===== src/rtl/uart_rx_core_if.sv =====
// Receive-side bundle between uart_rx_core and its consumer (serial line in,
// held byte/valid/ack handshake and error flags out).
interface uart_rx_core_if;
    logic       rx;
    logic       rx_ack;
    logic [7:0] rx_data;
    logic       rx_valid;
    logic       frame_err;
    logic       overrun_err;
    logic       busy;

    modport master (
        input  rx,
        input  rx_ack,
        output rx_data,
        output rx_valid,
        output frame_err,
        output overrun_err,
        output busy
    );

    modport slave (
        output rx,
        output rx_ack,
        input  rx_data,
        input  rx_valid,
        input  frame_err,
        input  overrun_err,
        input  busy
    );
endinterface


===== src/rtl/uart_rx_core.sv =====
// 8N1 UART receiver: synchronises rx, finds the start edge, samples each bit at
// its centre and hands the byte over on a held valid/ack interface.
module uart_rx_core #(
    parameter int unsigned CLK_FREQ = 50000000,
    parameter int unsigned BAUD     = 9600
) (
    input  logic           clk_in,
    input  logic           rst,
    uart_rx_core_if.master bus
);
    localparam int unsigned BIT_CYC  = CLK_FREQ / BAUD;
    localparam int unsigned HALF_CYC = BIT_CYC / 2;
    localparam int unsigned CNT_W    = $clog2(BIT_CYC);

    localparam logic [CNT_W-1:0] BIT_LAST  = CNT_W'(BIT_CYC - 1);
    localparam logic [CNT_W-1:0] HALF_LAST = CNT_W'(HALF_CYC - 1);

    typedef enum logic [2:0] {
        S_IDLE,
        S_START,
        S_DATA,
        S_STOP,
        S_WAIT
    } state_e;

    state_e            state_q,     state_d;
    logic              sync1_q,     sync1_d;
    logic              rx_s_q,      rx_s_d;
    logic              rx_prev_q,   rx_prev_d;
    logic [CNT_W-1:0]  cnt_q,       cnt_d;
    logic [2:0]        bit_idx_q,   bit_idx_d;
    logic [7:0]        shift_q,     shift_d;
    logic [7:0]        rx_data_q,   rx_data_d;
    logic              rx_valid_q,  rx_valid_d;
    logic              frame_err_q, frame_err_d;
    logic              overrun_q,   overrun_d;

    // Next-state and output computation.
    always_comb begin
        state_d     = state_q;
        sync1_d     = bus.rx;
        rx_s_d      = sync1_q;
        rx_prev_d   = rx_s_q;
        cnt_d       = cnt_q;
        bit_idx_d   = bit_idx_q;
        shift_d     = shift_q;
        rx_data_d   = rx_data_q;
        rx_valid_d  = rx_valid_q;
        frame_err_d = 1'b0;
        overrun_d   = overrun_q;

        if (bus.rx_ack && rx_valid_q) begin
            rx_valid_d = 1'b0;
            overrun_d  = 1'b0;
        end

        unique case (state_q)
            S_IDLE: begin
                if (rx_prev_q && !rx_s_q) begin
                    state_d = S_START;
                    cnt_d   = '0;
                end
            end
            S_START: begin
                if (cnt_q == HALF_LAST) begin
                    cnt_d     = '0;
                    bit_idx_d = '0;
                    // A line back high at the start centre was only a glitch.
                    state_d   = rx_s_q ? S_IDLE : S_DATA;
                end else begin
                    cnt_d = cnt_q + CNT_W'(1);
                end
            end
            S_DATA: begin
                if (cnt_q == BIT_LAST) begin
                    shift_d   = {rx_s_q, shift_q[7:1]};
                    cnt_d     = '0;
                    bit_idx_d = bit_idx_q + 3'd1;
                    if (bit_idx_q == 3'd7) begin
                        state_d = S_STOP;
                    end
                end else begin
                    cnt_d = cnt_q + CNT_W'(1);
                end
            end
            S_STOP: begin
                if (cnt_q == BIT_LAST) begin
                    cnt_d = '0;
                    if (rx_s_q) begin
                        // A coincident ack lets the new byte win without an overrun.
                        rx_data_d  = shift_q;
                        rx_valid_d = 1'b1;
                        if (rx_valid_q && !bus.rx_ack) begin
                            overrun_d = 1'b1;
                        end
                        state_d = S_IDLE;
                    end else begin
                        frame_err_d = 1'b1;
                        state_d     = S_WAIT;
                    end
                end else begin
                    cnt_d = cnt_q + CNT_W'(1);
                end
            end
            S_WAIT: begin
                if (rx_s_q) begin
                    state_d = S_IDLE;
                end
            end
            default: begin
                state_d = S_IDLE;
            end
        endcase
    end

    always_ff @(posedge clk_in or posedge rst) begin
        if (rst) begin
            state_q     <= S_IDLE;
            sync1_q     <= 1'b1;
            rx_s_q      <= 1'b1;
            rx_prev_q   <= 1'b1;
            cnt_q       <= '0;
            bit_idx_q   <= '0;
            shift_q     <= '0;
            rx_data_q   <= '0;
            rx_valid_q  <= 1'b0;
            frame_err_q <= 1'b0;
            overrun_q   <= 1'b0;
        end else begin
            state_q     <= state_d;
            sync1_q     <= sync1_d;
            rx_s_q      <= rx_s_d;
            rx_prev_q   <= rx_prev_d;
            cnt_q       <= cnt_d;
            bit_idx_q   <= bit_idx_d;
            shift_q     <= shift_d;
            rx_data_q   <= rx_data_d;
            rx_valid_q  <= rx_valid_d;
            frame_err_q <= frame_err_d;
            overrun_q   <= overrun_d;
        end
    end

    assign bus.rx_data     = rx_data_q;
    assign bus.rx_valid    = rx_valid_q;
    assign bus.frame_err   = frame_err_q;
    assign bus.overrun_err = overrun_q;
    assign bus.busy        = (state_q != S_IDLE);

endmodule


===== src/flat_wrapper.sv =====
// flat-port wrapper written by rule: the top's interface ports become plain ports
module uart_rx_core_flat 
#(
    parameter int unsigned CLK_FREQ = 50000000,
    parameter int unsigned BAUD     = 9600
)
  (clk_in, rst, bus_rx, bus_rx_ack, bus_rx_data, bus_rx_valid, bus_frame_err, bus_overrun_err, bus_busy);
  uart_rx_core_if bus_i ();
  input  logic clk_in;
  input  logic rst;
  input wire logic [$bits(bus_i.rx)-1:0] bus_rx;
  input wire logic [$bits(bus_i.rx_ack)-1:0] bus_rx_ack;
  output wire logic [$bits(bus_i.rx_data)-1:0] bus_rx_data;
  output wire logic [$bits(bus_i.rx_valid)-1:0] bus_rx_valid;
  output wire logic [$bits(bus_i.frame_err)-1:0] bus_frame_err;
  output wire logic [$bits(bus_i.overrun_err)-1:0] bus_overrun_err;
  output wire logic [$bits(bus_i.busy)-1:0] bus_busy;
  assign bus_i.rx = bus_rx;
  assign bus_i.rx_ack = bus_rx_ack;
  assign bus_rx_data = bus_i.rx_data;
  assign bus_rx_valid = bus_i.rx_valid;
  assign bus_frame_err = bus_i.frame_err;
  assign bus_overrun_err = bus_i.overrun_err;
  assign bus_busy = bus_i.busy;
  uart_rx_core #(.CLK_FREQ(CLK_FREQ), .BAUD(BAUD)) u_core (.clk_in(clk_in), .rst(rst), .bus(bus_i));
endmodule

===== config.mk =====
export PLATFORM = ihp-sg13g2
export DESIGN_NAME = uart_rx_core_flat
export DESIGN_NICKNAME = d
export VERILOG_FILES = /design/src/rtl/uart_rx_core_if.sv /design/src/rtl/uart_rx_core.sv /design/src/flat_wrapper.sv
export SDC_FILE = /design/constraint.sdc
export NUM_CORES = 1
export LEC_CHECK = 0
export BUFFER_PORTS_ARGS = -buffer_cell sg13g2_buf_2
export CORE_ASPECT_RATIO = 1.25
export CORE_MARGIN = 20
export CORE_UTILIZATION = 50
export DETAILED_ROUTE_END_ITERATION = 12
export PLACE_DENSITY = 0.68
export SYNTH_ARGS = -nofsm -noshare
export SYNTH_HDL_FRONTEND = slang
export SYNTH_SLANG_ARGS = --single-unit

===== constraint.sdc =====
create_clock -name clk_in -period 1.8 [get_ports clk_in]
set_clock_uncertainty 0.15 [all_clocks]
set_input_delay 0 -clock clk_in [delete_from_list [all_inputs] [get_ports clk_in]]
set_output_delay 0 -clock clk_in [all_outputs]
set_load 0.01 [all_outputs]

==> qor.yml, run 1 <==
clocking:
  cts.sinks: 41
  clk_path_buf_depth: 2
  clk_root_buffer_cell: "buf_4"
  cts_buffers: 9
  cts.clk_slew.worst_paths_ps: 50
  clock_latency_ps: 230
  cts_tree: "done"
  cts_setup_buffers: 0
  h-tree-depth: 3
  cts_resized: 0
worst_setup_path:
  path_max_fanout: 8
  start_kind: "register"
  critPathRequiredTime_ps: 1760
  critPathCaptureType: "register"
  crit_chain: "nand3_1 > nor4_2 > and4_1 > buf_2 > mux2_1"
  critPathSlowestCell: "nor4_2"
  critPathArrivalTime_ps: 1540
  cpPeakStageDelay_ps: 250
  worstSetupPathType: "reg2reg"
  rr_worst_depth: 5
yosys:
  yosys_warnings: 1
  synth_cell_types: 27
  syn_nets: 185
  syn_area_mm2: 0.00349
  synth_cells: 181
  ys_ff_latch: 41
  ys_seq_area_share_pct: 57.5
  synth_area_per_cell_um2: 19.3
grt:
  grt_usage_pct: 5.15
  grt_pass1_vias: 1422
  grt_pass1_wl_um: 8510
  antenna_found_initial: 0
  grt_max_degree: 9
  gr-total-overflow: 0
layout:
  final_net_count: 222
  area_growth_pct: 11.0
  regArea_mm2: 0.00201
  fill_cells: 353
  drive_gt1_share_pct: 13.9
  layout.cells.non_filler: 223
  num_antenna_cells: 0
  multi_input_area_mm2: 0.00136
  fin_util_pct: 57.5
timing:
  post-route-period-util_pct: 87.8
  max_freq_mhz: 633
  worst_pin_slew_ps: 314
  final_hold_viol_count: 0
  fin_setup_tns_ps: 0
  slew-limit-headroom_pct: 87.5
  maxSlewViolCount: 0
  final-setup-viol-count: 0
  worst_slack_ps: 220
  rsz0062_at_grt: "false"
  layout_min_cycle_time_ps: 1580
  drv_fanout: 0
drt:
  vias: 1399
  drt-total-wl_um: 5220
  route.detailed.drc: 0
  drt_pass1_iterations: 4
  postRouteAntennaNets: 0
  via_per_inst: 6.27
  dr.first_iter.drc_count: 48
  wl_per_cell_um: 23.4
pwr:
  irDropWorstVdd_mv: 4.50
  leakage_uw: 0.199
  powerDensity_mw_per_mm2: 497
  total_power_uw: 1930
die:
  pin_count: 16
  die_w_um: 115
  dieArea_mm2: 0.0153
  die_h_um: 133
  fp-row-count: 24
  taps: 0
  core_mm2: 0.00675
  initial_core_util_pct: 51.8
place:
  hpwl_um: 3940
  globalplace.congestion: 0.469
  place_ws_ps: 255
  place_inst: 204
  io_buffers: 15
run:
  cap_violations: 0
hold_path:
  hold_class: "reg2reg"
  hold_depth: 0
outcome:
  status: "finished, final reports clean"
final timing paths:
kind / start / endpoint / slack [ps]
max: u_core.cnt_q[4] / u_core.shift_q[6] / 220
min: u_core.rx_s_d / u_core.rx_prev_d / 50
max reg2reg: u_core.cnt_q[4] / u_core.shift_q[6] / 220
min reg2reg: u_core.rx_s_d / u_core.rx_prev_d / 50
max in group asynchronous: rst / u_core.cnt_q[2] / 660
min in group asynchronous: rst / u_core.bus.rx_data[4] / 330
cells in the final DEF, fill, tap and decap left out, drive strengths merged:
cell	instances
xor2	6
o21ai	10
mux2	16
nand4	5
dfrbpq	41
a22oi	3
nor2b	3
and4	2
and2	5
nand3b	1
nor3	2
a21oi	16
xnor2	2
nand2	7
nand2b	9
inv	18
or2	6
or3	1
dlygate4sd3	3
nor2	14
nor4	5
nand3	11
buf	37
cells in the mapped netlist (all sizes together):
cell,n,area (um2)
o21ai,10,90.7
xnor2,2,29.0
nand3b,1,12.7
and4,2,29.0
nand2b,9,81.6
nand2,7,50.8
xor2,6,87.1
mux2,16,290
and2,5,45.4
nand4,5,54.4
nor2,14,102
a21oi,16,145
or3,1,12.7
nor2b,3,27.2
nand3,11,99.8
a22oi,3,32.5
dfrbpq,41,2010
nor4,5,87.1
or2,6,54.4
buf,5,68.9
nor3,2,25.4
inv,11,59.9
flip-flops by register name, summed over array words and instances, names as in the netlist:
signal / cells
u_core.bus.rx_valid: 1
u_core.bus.overrun_err: 1
u_core.rx_s_d: 1
u_core.bus.frame_err: 1
u_core.bus.rx_data: 8
u_core.shift_q: 8
u_core.rx_prev_d: 1
u_core.bit_idx_q: 3
u_core.cnt_q: 13
u_core.rx_prev_q: 1
u_core.state_q: 3
metrics by stage:
step | hold slack (ps) | cell area [um2]
after floorplan | -99.2 | 3490
after global placement | -40.0 | 3660
after CTS | 47.1 | 3880
after global routing | 56.8 | 3880
final | 46.2 | 3880
after detailed placement | -40.9 | 3660
metal layers:
layer | vias up | GRT usage [%] | wire length [um]
Metal1 | 741 | - | -
Metal2 | 629 | 13.1 | 2910
Metal5 | - | 0 | 4
Metal4 | 2 | 0.124 | 126
Metal3 | 27 | 7.91 | 2180
critical path: cells and delay by family (launching register included):
kind	cells	cell delay [ps]
muxes	1	190
and+or+nand+nor	3	720
buffers and inverters	1	170
DFF	1	230
cells by family (layout without fill, tap and decap cells):
family,count (synthesis),in the layout,share of synthesized area [%]
DFF,41,41,57.5
AOI/OAI and AO/OA,29,29,7.68
buffers and inverters,16,58,3.69
and+or+nand+nor,71,71,19.5
muxes,16,16,8.31
xor gates and xnor gates,8,8,3.32
final cells by class:
cell class	instances	area share (%)
timing repair buffer	31	7.34
multi-input combinational	124	35.0
inverter	11	1.54
clock buffer	9	3.37
clock inverter	7	0.982
sequential	41	51.8
report_power, final:
part	internal [uW]	switching, uW
clock network	195	207
logic	72.3	72.8
registers	1320	55.6
repair_timing:
item / CTS / global route
endpoints found under the setup margin: 0 / 0
hold buffers: 3 / 0
endpoints found under the hold margin: 7 / 0
Note: power is estimated with default switching activity, not from simulation.
==> run 2, diff against run 1 <==
--- a/config.mk
+++ b/config.mk
@@ -11,6 +11,7 @@
 export CORE_UTILIZATION = 50
 export DETAILED_ROUTE_END_ITERATION = 12
 export PLACE_DENSITY = 0.68
+export RECOVER_POWER = 25
 export SYNTH_ARGS = -nofsm -noshare
 export SYNTH_HDL_FRONTEND = slang
 export SYNTH_SLANG_ARGS = --single-unit
==> run 2 against run 1 <==
Compared with the run above:
- final cell count unchanged
- critical path type unchanged
- critical endpoint unchanged
- count of clock-buffer cells in the layout stayed put
- clock power hardly changed
- maximum frequency down 0.34%
- largest power group unchanged
- combinational power barely moved
- largest cell class unchanged
==> qor.yml, run 2 (synthesized netlist as in run 1, its figures left out) <==
hold_path:
  min_from: "u_core.rx_s_d"
  min_to: "u_core.rx_prev_d"
  hold_depth: 0  # unchanged
  hold_class: "reg2reg"
worst_setup_path:
  worstSetupPathType: "reg2reg"
  r2r_slack_ps: 220  # about the same
  critPathCaptureType: "register"
  rr_endpoint: "u_core.shift_q[6]"
  critPathArrivalTime_ps: 1540  # about the same
  cpPeakStageDelay_ps: 250  # about the same
  path_max_fanout: 8  # unchanged
  critPathSlowestCell: "nor4_2"
  start_kind: "register"
  critPathRequiredTime_ps: 1760  # about the same
  crit_chain: "nand3_1 > nor4_2 > and4_1 > buf_2 > mux2_1"
  r2r_start: "u_core.cnt_q[4]"
  rr_worst_depth: 5  # unchanged
layout:
  fill_cells: 359  # +1.7%
  area_growth_pct: 10.4
  num_antenna_cells: 0  # unchanged
  largest_reg_flops: 13  # unchanged
  layout_commonest_cell: "dfrbpq_1"
  top_register: "u_core.cnt_q"
  fin_area_mm2: 0.00386  # -0.56%
  mostFrequentLayoutCells: "41 x dfrbpq_1, 22 x buf_1, 18 x inv_1"
  final_net_count: 222  # unchanged
  drive_gt1_share_pct: 8.52  # -5.4 points
grt:
  grt_pass1_vias: 1422  # unchanged
  grt_pass1_wl_um: 8510  # unchanged
  grt_max_degree: 9  # unchanged
  grt_usage_pct: 5.15  # unchanged
  antenna_found_initial: 0  # unchanged
  gr-total-overflow: 0  # unchanged
timing:
  final_hold_viol_count: 0  # unchanged
  rsz0062_at_grt: "false"
  slew-limit-headroom_pct: 87.5  # about the same
  max_freq_mhz: 631  # -0.34%
  layout_min_cycle_time_ps: 1580  # +5.32 ps
  drv_fanout: 0  # unchanged
  post-route-period-util_pct: 88.0  # +0.30 points
  final-setup-viol-count: 0  # unchanged
  fin_setup_tns_ps: 0  # unchanged
  maxSlewViolCount: 0  # unchanged
  worst_pin_slew_ps: 313  # -0.494 ps
place:
  io_buffers: 15  # unchanged
  globalplace.congestion: 0.469  # unchanged
  post_dp_cell_area_mm2: 0.00366  # unchanged
  hpwl_um: 3940  # unchanged
pwr:
  power_switching_uw: 334  # -0.29%
  irDropWorstVdd_mv: 4.50  # about the same
  powerDensity_mw_per_mm2: 499  # +0.50%
  leakage_uw: 0.200  # about the same
  total_power_uw: 1930  # about the same
  p_int_uw: 1590  # about the same
  clockPowerShare_pct: 20.8  # about the same
  p_sw_share_pct: 17.4  # -0.039 points
  p_seq_share_pct: 71.6  # about the same
  pwr-share-comb_pct: 7.5  # about the same
die:
  initial_core_util_pct: 51.8  # unchanged
  core_mm2: 0.00675  # unchanged
  fp-row-count: 24  # unchanged
  dieArea_mm2: 0.0153  # unchanged
  die_h_um: 133  # unchanged
  taps: 0  # unchanged
  pin_count: 16  # unchanged
  die_w_um: 115  # unchanged
drt:
  route.detailed.drc: 0  # unchanged
  wl_metal4_um: 147  # +17%
  drt_pass1_iterations: 4  # unchanged
  postRouteAntennaNets: 0  # unchanged
  via_per_inst: 6.30  # +0.43%
  dr_wl_metal3_um: 2190  # +0.14%
  wl_per_cell_um: 23.4  # -0.15%
  metal2_length_um: 2880  # -0.93%
  vias: 1405  # +0.43%
  dr.first_iter.drc_count: 58  # +21%
  drt-total-wl_um: 5220  # -0.15%
clocking:
  cts.sinks: 41  # unchanged
  clk_root_buffer_cell: "buf_4"
  cts.clk_slew.worst_paths_ps: 50  # about the same
  clock_latency_ps: 230  # about the same
  clk_path_buf_depth: 2  # unchanged
  cts_tree: "done"
  h-tree-depth: 3  # unchanged
  cts_buffers: 9  # unchanged
run:
  cap_violations: 0  # unchanged
outcome:
  status: "finished, final reports clean"
## run 2: cell count changes in the layout (fill, tap and decap cells not counted)
cell / before / now
buf_2: 18 / 6
buf_1: 10 / 22
## run 2: power groups by stage
stage / Combinational (uW) / Sequential, uW / Clock, uW
finish: 145 / 1380 / 401
global route: 161 / 1390 / 450
CTS: 147 / 1380 / 412
detailed placement: 140 / 1390 / 0
global placement: 136 / 1390 / 0
floorplan: 114 / 1380 / 0
## run 2: area by class of cell
cell class / count / area [um2] / share of cell area [%]
timing repair buffer: 31 / 263 / 6.82
inverter: 11 / 59.9 / 1.55
multi-input combinational: 124 / 1360 / 35.2
clock buffer: 9 / 131 / 3.39
sequential: 41 / 2010 / 52.1
clock inverter: 7 / 38.1 / 0.988
## run 2: repair_timing
action	4_1_cts	5_1_grt
hold buffers	3	0
gates resized for setup	0	0
hold endpoints to repair	7	0
setup buffers	0	0
setup endpoints to repair	0	0
## run 2: routing by layer
layer	GRT usage [%]	part of all wire, %	vias to the layer above
Metal1	-	-	741
Metal2	13.1	55	636
Metal3	7.91	42	28
Metal4	0.124	2.8	0
Metal5	0	0	-
## run 2: worst max-delay path, delay by kind of cell (launching register included)
kind / cells / cell delay [ps]
buffers and inverters: 1 / 170
flip-flops: 1 / 230
multiplexers: 1 / 190
AND/OR/NAND/NOR: 3 / 720
## run 2: how the worst max path moves through the flow
stage | start | to | cells after the start
after floorplan | u_core.cnt_q[6] | u_core.shift_q[7] | 5
after global placement | u_core.cnt_q[4] | u_core.shift_q[1] | 5
after detailed placement | u_core.cnt_q[4] | u_core.shift_q[1] | 5
after CTS | u_core.cnt_q[4] | u_core.shift_q[6] | 5
after global routing | u_core.cnt_q[3] | u_core.state_q[1] | 5
final | u_core.cnt_q[4] | u_core.shift_q[6] | 5
## run 2: per-stage QoR
stage,util (%),hold WS [ps],setup slack [ps],instances
2_1_floorplan,-,-99.2,488,181
3_3_place_gp,54.2,-40.0,298,204
3_5_place_dp,54.2,-40.9,255,204
4_1_cts,57.5,47.1,226,223
5_1_grt,57.2,56.8,135,223
6_report,57.2,46.2,215,223
==> run 3, diff against run 2 <==
--- a/config.mk
+++ b/config.mk
@@ -10,8 +10,9 @@
 export CORE_MARGIN = 20
 export CORE_UTILIZATION = 50
 export DETAILED_ROUTE_END_ITERATION = 12
-export PLACE_DENSITY = 0.68
+export PLACE_DENSITY = 0.71
 export RECOVER_POWER = 25
+export SETUP_SLACK_MARGIN = 0.5
 export SYNTH_ARGS = -nofsm -noshare
 export SYNTH_HDL_FRONTEND = slang
 export SYNTH_SLANG_ARGS = --single-unit
==> run 3 against run 2 <==
Compared with the run above:
- wire length grew 19%
- first-iteration DRC count grew 69%
- setup slack gained 230 ps
- sequential power is essentially flat
- die area is the same
- sequential cell count is the same
- design area grew 10%
- critical path depth grew 3
- power grew 4.1%
- non-clock buffer count grew 36
- global-route usage grew 0.44 points
- largest power group unchanged
- highest routed layer unchanged
==> qor.yml, run 3 (synthesized netlist as in run 1, its figures left out) <==
timing:
  drv_fanout: 0  # unchanged
  maxSlewViolCount: 0  # unchanged
  final-setup-viol-count: 0  # unchanged
  rsz0062_at_grt: "true"
  worst_pin_slew_ps: 242  # -70.9 ps
  fin_setup_tns_ps: 0  # unchanged
  post-route-period-util_pct: 75.4  # -13 points
  layout_min_cycle_time_ps: 1360  # -228 ps
  slew-limit-headroom_pct: 90.3  # +2.8 points
  final_hold_viol_count: 0  # unchanged
  max_freq_mhz: 737  # +17%
place:
  io_buffers: 15  # unchanged
  globalplace.congestion: 0.457  # -2.5%
  hpwl_um: 3930  # -0.32%
grt:
  grt_usage_pct: 5.59  # +0.44 points
  antenna_found_initial: 0  # unchanged
  grt_pass1_wl_um: 9370  # +10%
  grt_pass1_vias: 1547  # +8.8%
  grt_max_degree: 9  # unchanged
  gr-total-overflow: 0  # unchanged
worst_setup_path:
  path_max_fanout: 4  # -4
  endpoint: "u_core.cnt_q[10]"
  rr_endpoint: "u_core.cnt_q[10]"
  critPathRequiredTime_ps: 1760  # about the same
  startpoint: "u_core.cnt_q[4]"
  r2r_start: "u_core.cnt_q[4]"
  start_kind: "register"
  critPathCaptureType: "register"
  rr_worst_depth: 8  # +3
  worstSetupPathType: "reg2reg"
  r2r_slack_ps: 440  # +230 ps
  critPathArrivalTime_ps: 1310  # -230 ps
die:
  fp-row-count: 24  # unchanged
  initial_core_util_pct: 51.8  # unchanged
  die_w_um: 115  # unchanged
  die_h_um: 133  # unchanged
  taps: 0  # unchanged
  core_mm2: 0.00675  # unchanged
  dieArea_mm2: 0.0153  # unchanged
  pin_count: 16  # unchanged
layout:
  num_antenna_cells: 0  # unchanged
  regArea_mm2: 0.00203  # +0.90%
  drive_gt1_share_pct: 18.1  # +9.6 points
  mostFrequentLayoutCells: "49 x buf_1, 31 x dfrbpq_1, 18 x inv_1"
  top_register: "u_core.cnt_q"
  fill_cells: 312  # -13%
  final_net_count: 258  # +16%
  multi_input_area_mm2: 0.00140  # +3.3%
  area_growth_pct: 21.8
  fin_util_pct: 63.1  # +5.9 points
  largest_reg_flops: 13  # unchanged
  layout_commonest_cell: "buf_1"
clocking:
  cts.clk_slew.worst_paths_ps: 40  # about the same
  clock_latency_ps: 230  # about the same
  cts_buffers: 9  # unchanged
  cts.sinks: 41  # unchanged
  cts_tree: "done"
  clk_root_buffer_cell: "buf_4"
  clk_path_buf_depth: 2  # unchanged
  h-tree-depth: 3  # unchanged
drt:
  route.detailed.drc: 0  # unchanged
  postRouteAntennaNets: 0  # unchanged
  wl_per_cell_um: 24.0  # +2.6%
  via_per_inst: 6.31  # +0.20%
  vias: 1635  # +16%
  drt_pass1_iterations: 4  # unchanged
  dr.first_iter.drc_count: 98  # +69%
  drt-total-wl_um: 6210  # +19%
pwr:
  leakage_uw: 0.185  # -7.3%
  powerDensity_mw_per_mm2: 471  # -5.7%
  total_power_uw: 2000  # +4.1%
  irDropWorstVdd_mv: 4.40  # -2.3%
run:
  cap_violations: 0  # unchanged
outcome:
  status: "finished, final reports clean"
hold_path:
  hold_class: "reg2reg"
-- run 3: final cells by class --
| cell class | instances | share of cell area [%] |
|---|---|---|
| clock buffer | 9 | 3.07 |
| clock inverter | 7 | 0.895 |
| inverter | 11 | 1.41 |
| multi-input combinational | 124 | 32.9 |
| sequential | 41 | 47.6 |
| timing repair buffer | 67 | 14.1 |
-- run 3: power breakdown --
part           switching (uW)  internal (uW)
clock network             211            195
registers                32.8           1340
logic                     120            107
-- run 3: what timing repair did --
item | CTS | global route
setup buffers | 23 | 15
endpoints found under the hold margin | 6 | 0
setup endpoints to repair | 33 | 32
cloned | 0 | 0
resized for setup | 21 | 12
hold buffers | 3 | 0
pin swaps | 12 | 12
-- run 3: stage by stage --
| step | setup slack, ps | instance area (um2) | std cells | hold WS (ps) |
|---|---|---|---|---|
| after detailed placement | 224 | 3640 | 202 | -38.0 |
| final | 443 | 4260 | 259 | 48.3 |
| after CTS | 488 | 4110 | 244 | 50.6 |
| after global placement | 300 | 3640 | 202 | -40.8 |
| after global routing | 391 | 4260 | 259 | 58.9 |
| after floorplan | 515 | 3490 | 181 | -99.2 |
-- run 3: per-layer routing --
metal	up-vias	track usage, %	routed length [um]
Metal1	814	-	-
Metal2	752	14.5	3340
Metal4	0	0	354
Metal5	-	0	0
Metal3	69	8.47	2520
-- run 3: worst min-delay path by stage --
stage | cells after the start | startpoint | slack, ps | endpoint
2_1_floorplan | 1 | bus_rx | -100 | u_core.rx_s_d
3_3_place_gp | 2 | bus_rx | -40 | u_core.rx_s_d
3_5_place_dp | 2 | bus_rx | -40 | u_core.rx_s_d
4_1_cts | 0 | u_core.rx_s_d | 50 | u_core.rx_prev_d
5_1_grt | 0 | u_core.rx_s_d | 60 | u_core.rx_prev_d
6_report | 0 | u_core.rx_s_d | 50 | u_core.rx_prev_d
-- run 3: critical path, stage by stage (launching register included) --
cell and delay, ps:
dfrbpq_2 190, nand3_1 130, buf_1 100, buf_2 90
nor3_2 130, buf_1 120, nand3_1 130, xor2_1 130
nor2_1 60
